[config.mk]
export PLATFORM = ihp-sg13g2
export DESIGN_NAME = spi_slave_datapath_param
export DESIGN_NICKNAME = d
export VERILOG_FILES = /design/src/rtl/spi_slave_datapath_param.sv
export SDC_FILE = /design/constraint.sdc
export NUM_CORES = 1
export LEC_CHECK = 0
export BUFFER_PORTS_ARGS = -buffer_cell sg13g2_buf_4
export CELL_PAD_IN_SITES_DETAIL_PLACEMENT = 0
export CELL_PAD_IN_SITES_GLOBAL_PLACEMENT = 2
export CORE_ASPECT_RATIO = 0.75
export CORE_MARGIN = 20
export CORE_UTILIZATION = 30
export CTS_BUF_LIST = sg13g2_buf_8 sg13g2_buf_16
export CTS_CLUSTER_SIZE = 5
export DETAILED_ROUTE_END_ITERATION = 12
export GPL_TIMING_DRIVEN = 0
export PLACE_DENSITY_LB_ADDON = 0.1
export SKIP_LAST_GASP = 1
export SLEW_MARGIN = 0
export SYNTH_ARGS = -nofsm -noshare
export SYNTH_HDL_FRONTEND = slang
export SYNTH_SLANG_ARGS = --single-unit
[constraint.sdc]
create_clock -name clk -period 2.8 [get_ports clk]
set_input_delay 0.42 -clock clk [delete_from_list [all_inputs] [get_ports clk]]
set_output_delay 0.42 -clock clk [all_outputs]
set_load 0.01 [all_outputs]
[src/rtl/spi_slave_datapath_param.sv]
// SPI slave datapath: runtime word length, selectable bit order, multi-word bursts, valid/ready TX/RX.
// Optional sticky rx_overrun flag is enabled by defining SPI_SLAVE_OVERRUN_EN.
module spi_slave_datapath_param #(
  parameter int SPI_MAX_WIDTH_LOG = 4
) (
  input  logic                                clk,
  input  logic                                rst,
  input  logic                                cpha,
  input  logic                                lsb_first,
  input  logic [SPI_MAX_WIDTH_LOG-1:0]        len,
  input  logic                                spi_start,
  input  logic                                spi_stop,
  input  logic                                sck_first_edge,
  input  logic                                sck_second_edge,
  input  logic                                mosi,
  output logic                                miso,
  input  logic [(1<<SPI_MAX_WIDTH_LOG)-1:0]   tx_data,
  input  logic                                tx_valid,
  output logic                                tx_ready,
  output logic [(1<<SPI_MAX_WIDTH_LOG)-1:0]   rx_data,
  output logic                                rx_valid,
  input  logic                                rx_ready,
  output logic                                busy,
  output logic                                underrun
`ifdef SPI_SLAVE_OVERRUN_EN
  ,
  output logic                                rx_overrun
`endif
);

  localparam int W  = 1 << SPI_MAX_WIDTH_LOG;
  localparam int CW = SPI_MAX_WIDTH_LOG + 1;

  typedef enum logic {IDLE, ACTIVE} state_t;

  state_t                       state, state_next;
  logic                         lsb_q;
  logic [SPI_MAX_WIDTH_LOG-1:0] len_q;
  logic [W-1:0]                 tx_hold;
  logic                         tx_full;
  logic [W-1:0]                 tx_shift;
  logic [W-1:0]                 rx_shift;
  logic [W-1:0]                 rx_next;
  logic [CW-1:0]                bit_cnt;
  logic [CW-1:0]                cnt_inc;
  logic [CW-1:0]                len_end;
  logic                         edge_ok;
  logic                         rd_evt;
  logic                         wr_evt;
  logic                         done;
  logic                         load;
  logic                         tx_accept;

  always_ff @(posedge clk or posedge rst) begin
    if (rst) state <= IDLE;
    else     state <= state_next;
  end

  always_comb begin
    state_next = state;
    if (spi_start)     state_next = ACTIVE;
    else if (spi_stop) state_next = IDLE;
  end

  // Edge roles swap with cpha; a simultaneous second edge is dropped in favour of the first.
  always_comb begin
    edge_ok   = (state == ACTIVE) && !spi_start && !spi_stop;
    rd_evt    = edge_ok && (cpha ? (sck_second_edge && !sck_first_edge) : sck_first_edge);
    wr_evt    = edge_ok && (cpha ? sck_first_edge : (sck_second_edge && !sck_first_edge));
    cnt_inc   = bit_cnt + CW'(1);
    len_end   = {1'b0, len_q} + CW'(1);
    done      = rd_evt && (cnt_inc == len_end);
    load      = spi_start || done;
    tx_accept = tx_valid && !tx_full;
  end

  always_comb begin
    rx_next = rx_shift;
    if (lsb_q) rx_next[bit_cnt[SPI_MAX_WIDTH_LOG-1:0]] = mosi;
    else       rx_next = {rx_shift[W-2:0], mosi};
  end

  // TX path: holding register feeds the shifter at every word boundary.
  always_ff @(posedge clk or posedge rst) begin
    if (rst) begin
      tx_hold  <= '0;
      tx_full  <= 1'b0;
      tx_shift <= '0;
      underrun <= 1'b0;
    end else begin
      underrun <= load && !tx_full && !tx_accept;
      if (load) begin
        if (tx_full) begin
          tx_shift <= tx_hold;
          tx_full  <= 1'b0;
        end else if (tx_accept) begin
          tx_shift <= tx_data;
        end else begin
          tx_shift <= '0;
        end
      end else begin
        if (tx_accept) begin
          tx_hold <= tx_data;
          tx_full <= 1'b1;
        end
        if (spi_stop)
          tx_shift <= '0;
        else if (wr_evt && (bit_cnt != '0))
          tx_shift <= lsb_q ? (tx_shift >> 1) : (tx_shift << 1);
      end
    end
  end

  // RX path and per-transfer configuration.
  always_ff @(posedge clk or posedge rst) begin
    if (rst) begin
      lsb_q    <= 1'b0;
      len_q    <= '0;
      bit_cnt  <= '0;
      rx_shift <= '0;
      rx_data  <= '0;
      rx_valid <= 1'b0;
    end else begin
      if (spi_start) begin
        lsb_q <= lsb_first;
        len_q <= len;
      end
      if (spi_start || spi_stop || done) begin
        bit_cnt  <= '0;
        rx_shift <= '0;
      end else if (rd_evt) begin
        bit_cnt  <= cnt_inc;
        rx_shift <= rx_next;
      end
      if (done) begin
        rx_data  <= rx_next;
        rx_valid <= 1'b1;
      end else if (rx_valid && rx_ready) begin
        rx_valid <= 1'b0;
      end
    end
  end

`ifdef SPI_SLAVE_OVERRUN_EN
  always_ff @(posedge clk or posedge rst) begin
    if (rst)                                  rx_overrun <= 1'b0;
    else if (spi_start)                       rx_overrun <= 1'b0;
    else if (done && rx_valid && !rx_ready)   rx_overrun <= 1'b1;
  end
`endif

  assign tx_ready = ~tx_full;
  assign busy     = (state == ACTIVE);
  assign miso     = (state == ACTIVE) ? (lsb_q ? tx_shift[0] : tx_shift[len_q]) : 1'b0;

endmodule

==> results of run 1 <==
==> worst paths after layout <==
path	startpoint	cells past startpoint	slack, ps	end
min in group asynchronous	rst	3	590	tx_shift[13]
min	rx_ready	2	270	rx_valid
max	bit_cnt[3]	12	270	rx_data[0]
max reg2reg	bit_cnt[3]	12	270	rx_data[0]
min reg2reg	rx_shift[15]	2	300	rx_shift[15]
max in group asynchronous	rst	5	1600	tx_shift[12]
==> layout make-up <==
class	instances	area, um^2
Fill cell	1734	16700
Multi-Input combinational cell	341	3890
Sequential cell	78	3820
Timing Repair Buffer	95	1040
Clock buffer	17	749
Buffer	42	450
Inverter	20	109
Clock inverter	2	10.9
==> per-stage QoR <==
stage	utilization (%)	cell area [um^2]
floorplan	-	8270
global placement	33.5	8970
detailed placement	34.7	9310
CTS	37.6	10100
global route	37.6	10100
finish	37.6	10100
==> logic make-up after synthesis <==
| kind of cell | synth area share (%) |
|---|---|
| XOR/XNOR | 2.81 |
| flip-flops | 46.2 |
| buffers and inverters | 6.76 |
| AND/OR/NAND/NOR | 14.4 |
| multiplexers | 17.9 |
| AO/OA/AOI/OAI | 11.9 |
==> synth_stat cells (5+ instances only) <==
cell type / n / area share [%]
nand2_1: 105 / 9.2
dfrbpq_1: 78 / 46
mux2_1: 71 / 16
o21ai_1: 47 / 5.2
buf_1: 26 / 2.3
inv_1: 20 / 1.3
a21oi_1: 17 / 1.9
a21o_1: 16 / 2.5
a22oi_1: 16 / 2.1
nor2_1: 14 / 1.2
xnor2_1: 10 / 1.8
buf_2: 7 / 0.77
nand3_1: 7 / 0.77
nor2b_1: 7 / 0.77
xor2_1: 6 / 1.1
mux4_1: 5 / 2.3
nand2b_1: 5 / 0.55
==> worst max-delay path, delay by kind of cell (launching register included) <==
family                 cells  cell delay, ps
multiplexers               1             220
flip-flops                 1             190
buffers and inverters      7            1090
XOR/XNOR                   2             420
AND/OR/NAND/NOR            2             490
==> power groups by stage <==
| stage | Sequential, mW | Clock [mW] | Combinational [mW] |
|---|---|---|---|
| final | 1.64 | 1.25 | 0.311 |
| after global routing | 1.65 | 1.32 | 0.344 |
| after CTS | 1.64 | 1.27 | 0.314 |
| after detailed placement | 1.66 | 0 | 0.313 |
| after global placement | 1.66 | 0 | 0.296 |
| after floorplan | 1.65 | 0 | 0.205 |
==> sequential cells by signal (all words and copies together), names as in the netlist <==
| signal | flops |
|---|---|
| bit_cnt | 5 |
| busy | 1 |
| len_q | 4 |
| lsb_q | 1 |
| rx_data | 16 |
| rx_shift | 16 |
| rx_valid | 1 |
| tx_full | 1 |
| tx_hold | 16 |
| tx_shift | 16 |
| underrun | 1 |
==> metal layers <==
metal	up-vias	part of all wire, %	wire length [um]	track usage (%)
Metal5	-	0	0	0
Metal2	1682	46	9190	13.1
Metal1	1939	-	-	-
Metal3	23	54	10800	12.6
Metal4	0	0.32	64	0
==> placed cells by master (no fill, tap or decap) <==
cell type | netlist | layout
nand2b_1 | 5 | 5
nor4_1 | 1 | 1
nor4_2 | 1 | 1
and4_1 | 2 | 2
nand2_1 | 105 | 105
nand3_1 | 7 | 7
buf_4 | 4 | 52
a21o_1 | 16 | 16
dfrbpq_1 | 78 | 78
a221oi_1 | 2 | 2
buf_16 | 1 | 17
o21ai_1 | 47 | 47
xnor2_1 | 10 | 10
mux4_1 | 5 | 5
nor2_1 | 14 | 14
inv_1 | 20 | 22
buf_1 | 26 | 73
a21oi_1 | 17 | 17
nand4_1 | 4 | 4
nor2b_1 | 7 | 7
a22oi_1 | 16 | 16
buf_8 | 4 | 5
nor2_2 | 1 | 1
xor2_1 | 6 | 6
nor3_1 | 2 | 2
mux2_1 | 71 | 71
and3_1 | 1 | 1
buf_2 | 7 | 7
and2_1 | 1 | 1
==> reports/qor.csv, run 1 <==
stage,metric,value,unit
outcome,outcome,"finished, violations left",
outcome,violations,max-fanout violations,
global_routing,grt_antenna_before_repair,0,
yosys,synth_area,8270,um^2
timing,slew_headroom,88.0,%
cts,root_buffer,buf_8,
drt,antenna_left,0,
worst_hold_path,holdCritPathClass,input port to flop,
timing,finClkSkew,4.11,ps
floorplan,die_y,184,um
timing,period_share,90.2,%
setup_path,crit_path_start_kind,flop,
cts,cts.htree.levels,4,
yosys,yosysWarningCount,1,
timing,drv_fanout,1,
cts,cts-resized-gates,0,
setup_path,crit_type,flop to flop,
cts,holdBufCountCts,0,
yosys,syn_nets,512,
cts,clock_path_buffers,2,
timing,worst_slack,274,ps
floorplan,core_area,26800,um^2
cts,clkTransAtPathRegs,30,ps
timing,whs,270,ps
setup_path,arrival,2710,ps
cts,clk_latency,300,ps
placed_design,io_buffers,48,
drt,drc,0,
cells_and_area,final_layout_size_suffix_gt1_share,13.9,%
floorplan,die_w,232,um
floorplan,start_util,30.9,%
cells_and_area,syn_to_final_growth,21.7,%
power,design_power_total,3.20,mW
yosys,syn_avg_cell_area,17.2,um^2
timing,setup_viol,0,
cells_and_area,nets,626,
timing,max_freq,396,MHz
power,p_per_area,318,nW/um^2
cts,cts_sinks,78,
drt,wire_per_inst,33.6,um
floorplan,dieArea,42600,um^2
timing,worstMarginPinSlew,302,ps
timing,finalCriticalPeriod,2530,ps
cells_and_area,diodes,0,
placed_design,dpl.hpwl,15.7,mm
drt,first_pass_iters,4,
drt,drtIter0Drc,120,
timing,slew_viol_final,0,
setup_path,critPathMaxStageDelay,290,ps
setup_path,crit_slowest_cell,nand4_1,
power,power.leakage,1100,nW
global_routing,grt_usage,6.44,%
drt,vias_per_cell,6.12,
placed_design,dp_slack,188,ps
drt,wl,20.0,mm
power,vdd_drop_max,5.46,mV
setup_path,crit_chain,"buf_8, buf_1, nand4_1, xor2_1, xnor2_1, and4_1, buf_4, buf_4, buf_1, buf_4, buf_1, mux2_1",
power,power_frac_clock,38.9,%
power,sequentialPowerShare,51.3,%
floorplan,tapCellCount,0,
cts,cts_setup_buffers,0,
cts,cts_tree,done,
global_routing,grt_pass1_vias,4103,
timing,rsz0062_at_grt,false,
power,switching_share,18.2,%
cells_and_area,instances_no_fill,595,
setup_path,end_kind,flop,
cts,cts_inserted_buffers,17,
yosys,ys_seq_area_share,46.2,%
setup_path,required,2980,ps
timing,finalSetupTns,0,ps
placed_design,post-place-cells,576,
yosys,synth-seq-cells,78,
placed_design,gp_congestion,0.481,
timing,final_hold_viol_count,0,
power,power_frac_comb,9.7,%
floorplan,num_rows,37,
yosys,yosys.cell_types.count,29,
yosys,yosys_most_used_dff,dfrbpq_1,
global_routing,grt_pass1_wl,30.1,mm
drt,vias,3644,
global_routing,grt_max_degree,17,
power,p_sw,0.584,mW
yosys,synth_cells,481,
floorplan,boundaryPins,52,
global_routing,grt_overflow,0,
setup_path,path_max_fanout,8,
run,max_cap_violations,0,
power,power.internal,2.62,mW
(Power assumes the default switching activity.)
==> run 2: changes to the inputs <==
- BUFFER_PORTS_ARGS: -buffer_cell sg13g2_buf_4 -> -buffer_cell sg13g2_buf_1
- CORE_MARGIN: 20 -> 17
==> reports/qor.csv, run 2 (synthesis gave the netlist of run 1 again) <==
stage,metric,value,unit,change
cells_and_area,final_layout_size_suffix_gt1_share,5.89,%,was 13.9%
timing,worst_slack,302,ps,was 274 ps
cells_and_area,diodes,0,,unchanged
setup_path,critPathMaxStageDelay,290,ps,about the same
drt,first_pass_iters,4,,unchanged
floorplan,num_rows,37,,unchanged
global_routing,grt_use_metal2,13.2,%,was 13.1%
power,sequentialPowerShare,51.6,%,was 51.3%
timing,slew_headroom,87.6,%,was 88.0%
run,max_cap_violations,0,,unchanged
power,vdd_drop_max,3.70,mV,was 5.46 mV
timing,slew_viol_final,0,,unchanged
setup_path,crit_slowest_cell,nand4_1,,unchanged
timing,drv_fanout,1,,unchanged
global_routing,grt_pass1_vias,4186,,was 4103
placed_design,io_buffers,48,,unchanged
cts,clock_path_buffers,2,,unchanged
cts,cts_inserted_buffers,17,,unchanged
floorplan,start_util,31.0,%,was 30.9%
drt,drc,0,,unchanged
cts,root_buffer,buf_8,,unchanged
setup_path,end_kind,flop,,unchanged
placed_design,dp_slack,212,ps,was 188 ps
power,power_frac_comb,9.2,%,was 9.7%
setup_path,reg2reg_from,bit_cnt[1],,was bit_cnt[3]
global_routing,grt_pass1_wl,29.9,mm,was 30.1 mm
drt,wire_per_inst,32.9,um,was 33.6 um
timing,finalCriticalPeriod,2500,ps,was 2530 ps
floorplan,dieArea,40100,um^2,was 42600 um^2
floorplan,tapCellCount,0,,unchanged
cts,cts_tree,done,,unchanged
timing,max_freq,400,MHz,was 396 MHz
global_routing,grt_antenna_before_repair,0,,unchanged
drt,drtIter0Drc,87,,was 120
cts,cts_setup_buffers,0,,unchanged
timing,whs,262,ps,was 270 ps
setup_path,ff2ff_setup_slack,300,ps,was 270 ps
power,p_sw,0.581,mW,was 0.584 mW
cells_and_area,n_fill_cell,1734,,unchanged
power,power_frac_clock,39.2,%,was 38.9%
outcome,violations,max-fanout violations,,unchanged
setup_path,path_max_fanout,8,,unchanged
drt,vias_per_cell,6.15,,was 6.12
cts,clkTransAtPathRegs,30,ps,about the same
power,power.leakage,1110,nW,was 1100 nW
floorplan,boundaryPins,52,,unchanged
setup_path,arrival,2680,ps,was 2710 ps
cts,cts.htree.levels,4,,unchanged
cells_and_area,syn_to_final_growth,17.4,%,was 21.7%
power,design_power_total,3.18,mW,was 3.20 mW
timing,finClkSkew,3.01,ps,was 4.11 ps
global_routing,grt_max_degree,17,,unchanged
cts,holdBufCountCts,0,,unchanged
floorplan,die_y,178,um,was 184 um
power,p_per_area,328,nW/um^2,was 318 nW/um^2
worst_hold_path,hold_start,rx_ready,,unchanged
timing,worstMarginPinSlew,311,ps,was 302 ps
setup_path,crit_path_start_kind,flop,,unchanged
setup_path,required,2980,ps,about the same
timing,period_share,89.2,%,was 90.2%
setup_path,crit_start,bit_cnt[1],,was bit_cnt[3]
cells_and_area,final_common_cell,buf_1,,was nand2_1
timing,finalSetupTns,0,ps,unchanged
global_routing,grtUsagemetal4,0,%,unchanged
global_routing,busiest_layer,Metal3,,was Metal2
timing,setup_viol,0,,unchanged
cts,cts-resized-gates,0,,unchanged
placed_design,dpl.hpwl,15.4,mm,was 15.7 mm
floorplan,die_w,226,um,was 232 um
global_routing,grt_overflow,0,,unchanged
timing,rsz0062_at_grt,false,,unchanged
drt,vias,3653,,was 3644
setup_path,crit_chain,"buf_8, buf_1, nand4_1, xor2_1, xnor2_1, and4_1, buf_4, buf_4, buf_1, buf_4, buf_1, mux2_1",,unchanged
cells_and_area,final_cell_mix,"buf_1 (120), nand2_1 (105), dfrbpq_1 (78)",,"was nand2_1 (105), dfrbpq_1 (78), buf_1 (73)"
cts,cts_sinks,78,,unchanged
drt,antenna_left,0,,unchanged
global_routing,globalRoutemetal3Util,13.8,%,was 12.6%
floorplan,core_area,26700,um^2,was 26800 um^2
setup_path,crit_type,flop to flop,,unchanged
global_routing,grt_usage,6.80,%,was 6.44%
drt,wl,19.5,mm,was 20.0 mm
placed_design,gp_congestion,0.460,,was 0.481
worst_hold_path,holdCritPathClass,input port to flop,,unchanged
power,switching_share,18.3,%,was 18.2%
timing,final_hold_viol_count,0,,unchanged
outcome,outcome,"finished, violations left",,unchanged
cells_and_area,nets,625,,was 626
cts,clk_latency,300,ps,about the same
power,power.internal,2.60,mW,was 2.62 mW
==> run 2: changes by cell type in the layout (fill, tap and decap cells not counted) <==
cell and change:
buf_1 +47, buf_4 -48
==> run 2: worst paths after layout <==
| path | endpoint | depth (start not counted) |
|---|---|---|
| max reg2reg | rx_data[14] | 12 |
| max in group asynchronous | bit_cnt[0] | 5 |
| max | rx_data[14] | 12 |
| min reg2reg | rx_shift[15] | 2 |
| min in group asynchronous | rx_shift[15] | 3 |
| min | rx_valid | 2 |
==> run 2: per-stage QoR <==
stage / util (%) / instance area [um^2] / cells
finish: 36.4 / 9710 / 594
global route: 36.4 / 9710 / 594
CTS: 36.4 / 9710 / 594
detailed placement: 33.5 / 8950 / 575
global placement: 32.3 / 8620 / 529
floorplan: - / 8270 / 481
==> run 2: routing by layer <==
layer | routed length [um] | share of wire [%] | vias to the layer above
Metal5 | 0 | 0 | -
Metal4 | 52 | 0.27 | 0
Metal3 | 11000 | 56 | 18
Metal2 | 8470 | 43 | 1698
Metal1 | - | - | 1937
==> run 2: worst max-delay path, delay by kind of cell, from the launching register on <==
kind | cells | cell delay [ps]
XOR/XNOR | 2 | 410
buffers and inverters | 7 | 1060
flip-flops | 1 | 190
multiplexers | 1 | 220
AND/OR/NAND/NOR | 2 | 490
==> run 2: power by group through the flow <==
stage	combinational [mW]	clock, mW	sequential (mW)
after floorplan	0.205	0	1.65
after CTS	0.298	1.27	1.64
after global routing	0.329	1.31	1.65
after global placement	0.280	0	1.66
after detailed placement	0.296	0	1.66
final	0.293	1.25	1.64
==> run 2: cell type report <==
type                            count  area (um^2)  area share [%]
Multi-Input combinational cell    341         3890            40.1
Sequential cell                    78         3820            39.3
Timing Repair Buffer               94          682            7.02
Buffer                             42          450            4.63
Clock buffer                       17          749            7.72
Inverter                           20          109            1.12
Clock inverter                      2         10.9           0.112
==> run 3: changes to the inputs <==
- BUFFER_PORTS_ARGS: -buffer_cell sg13g2_buf_1 -> unset
- DONT_BUFFER_PORTS: unset -> 1
==> reports/qor.csv, run 3 (synthesis gave the netlist of run 1 again) <==
stage,metric,value,unit,change
outcome,outcome,"finished, violations left",,unchanged
outcome,violations,max-fanout violations,,unchanged
timing,max_freq,404,MHz,was 400 MHz
drt,drc,0,,unchanged
setup_path,crit_path_start_kind,flop,,unchanged
floorplan,die_w,226,um,unchanged
timing,period_share,88.3,%,was 89.2%
floorplan,tapCellCount,0,,unchanged
timing,finalCriticalPeriod,2470,ps,was 2500 ps
cts,cts.htree.levels,4,,unchanged
drt,wire_per_inst,35.9,um,was 32.9 um
global_routing,grt_usage,6.85,%,was 6.80%
timing,final_hold_viol_count,0,,unchanged
drt,metal2_length,8.48,mm,was 8.47 mm
floorplan,core_area,26700,um^2,unchanged
floorplan,die_y,178,um,unchanged
placed_design,dpl.hpwl,15.5,mm,was 15.4 mm
cts,cts-resized-gates,0,,unchanged
power,power_frac_comb,8.7,%,was 9.2%
timing,rsz0062_at_grt,false,,unchanged
drt,highest-signal-layer,Metal4,,unchanged
cells_and_area,syn_to_final_growth,13.2,%,was 17.4%
floorplan,dieArea,40100,um^2,unchanged
setup_path,crit_type,flop to flop,,unchanged
timing,finClkSkew,3.15,ps,was 3.01 ps
setup_path,arrival,2650,ps,was 2680 ps
setup_path,critPathMaxStageDelay,290,ps,about the same
drt,first_pass_iters,4,,unchanged
cts,clk_latency,300,ps,about the same
drt,drtIter0Drc,154,,was 87
worst_hold_path,holdCritPathClass,input port to flop,,unchanged
cts,clock_path_buffers,2,,unchanged
timing,worstMarginPinSlew,316,ps,was 311 ps
cells_and_area,final_cell_mix,"nand2_1 (105), dfrbpq_1 (78), buf_1 (72)",,"was buf_1 (120), nand2_1 (105), dfrbpq_1 (78)"
timing,drv_fanout,1,,unchanged
cells_and_area,final_layout_size_suffix_gt1_share,6.41,%,was 5.89%
floorplan,boundaryPins,52,,unchanged
cts,cts_setup_buffers,0,,unchanged
cells_and_area,diodes,0,,unchanged
timing,slew_viol_final,0,,unchanged
placed_design,io_buffers,0,,was 48
power,vdd_drop_max,6.30,mV,was 3.70 mV
global_routing,grt_antenna_before_repair,0,,unchanged
cts,cts_tree,done,,unchanged
drt,antenna_left,0,,unchanged
setup_path,crit_chain,"buf_8, buf_1, nand4_1, xor2_1, xnor2_1, and4_1, buf_4, buf_4, buf_1, buf_4, buf_1, mux2_1",,unchanged
setup_path,crit_slowest_cell,nand4_1,,unchanged
setup_path,end_kind,flop,,unchanged
drt,vias_per_cell,6.48,,was 6.15
power,power.internal,2.59,mW,was 2.60 mW
cts,cts_inserted_buffers,17,,unchanged
global_routing,grt_pass1_vias,3954,,was 4186
power,p_sw,0.581,mW,about the same
cts,clkTransAtPathRegs,30,ps,about the same
run,max_cap_violations,0,,unchanged
drt,vias,3538,,was 3653
cells_and_area,nets,577,,was 625
drt,wl_metal4,157,um,was 52 um
floorplan,start_util,31.0,%,unchanged
power,sequentialPowerShare,51.8,%,was 51.6%
power,switching_share,18.3,%,about the same
power,p_per_area,339,nW/um^2,was 328 nW/um^2
setup_path,required,2980,ps,about the same
timing,slew_headroom,87.4,%,was 87.6%
cells_and_area,final_common_cell,nand2_1,,was buf_1
cts,root_buffer,buf_8,,unchanged
timing,setup_viol,0,,unchanged
power,design_power_total,3.17,mW,was 3.18 mW
setup_path,path_max_fanout,8,,unchanged
placed_design,gp_congestion,0.464,,was 0.460
global_routing,grt_max_degree,17,,unchanged
cts,cts_sinks,78,,unchanged
global_routing,grt_pass1_wl,29.8,mm,was 29.9 mm
drt,wl_metal3,11.0,mm,about the same
power,power.leakage,1140,nW,was 1110 nW
timing,finalSetupTns,0,ps,unchanged
floorplan,num_rows,37,,unchanged
global_routing,grt_overflow,0,,unchanged
power,power_frac_clock,39.4,%,was 39.2%
drt,wl,19.6,mm,was 19.5 mm
cts,holdBufCountCts,0,,unchanged
## run 3: worst paths after layout
check,slack (ps),depth (start not counted),to,from
setup / recovery,330,12,rx_data[10],bit_cnt[3]
hold / removal,190,1,rx_valid,rx_ready
setup reg to reg,330,12,rx_data[10],bit_cnt[3]
hold reg to reg,300,2,rx_shift[15],rx_shift[15]
max in group asynchronous,1610,4,tx_shift[5],rst
min in group asynchronous,500,2,tx_hold[14],rst
## run 3: per-stage QoR
| step | cells | hold slack, ps | setup slack [ps] | instance area [um^2] | utilization [%] |
|---|---|---|---|---|---|
| after floorplan | 481 | 274 | 818 | 8270 | - |
| after global routing | 546 | 174 | 85.7 | 9360 | 35.0 |
| after detailed placement | 527 | 292 | 184 | 8600 | 32.2 |
| after global placement | 481 | 285 | 34.9 | 8270 | 31.0 |
| after CTS | 546 | 169 | 278 | 9360 | 35.0 |
| final | 546 | 194 | 327 | 9360 | 35.0 |
## run 3: layout make-up
cell class	instances	area, um^2
Fill cell	1717	17400
Clock buffer	17	749
Multi-Input combinational cell	341	3890
Clock inverter	2	10.9
Buffer	42	450
Sequential cell	78	3820
Inverter	20	109
Timing Repair Buffer	46	334
## run 3: per-layer routing
layer   GRT usage, %  vias up
Metal5             0        -
Metal4             0        0
Metal3          13.5       21
Metal2          13.8     1670
Metal1             -     1847
## run 3: power groups by stage
stage	Clock (mW)	Sequential, mW	Combinational (mW)
floorplan	0	1.65	0.205
global placement	0	1.67	0.264
detailed placement	0	1.66	0.280
CTS	1.28	1.65	0.280
global route	1.33	1.65	0.310
finish	1.25	1.65	0.277
## run 3: critical path, delay by kind of cell (launching register included)
kind	cells	cell delay (ps)
muxes	1	220
xor gates and xnor gates	2	390
and+or+nand+nor	2	490
DFF	1	190
buffers and inverters	7	1070
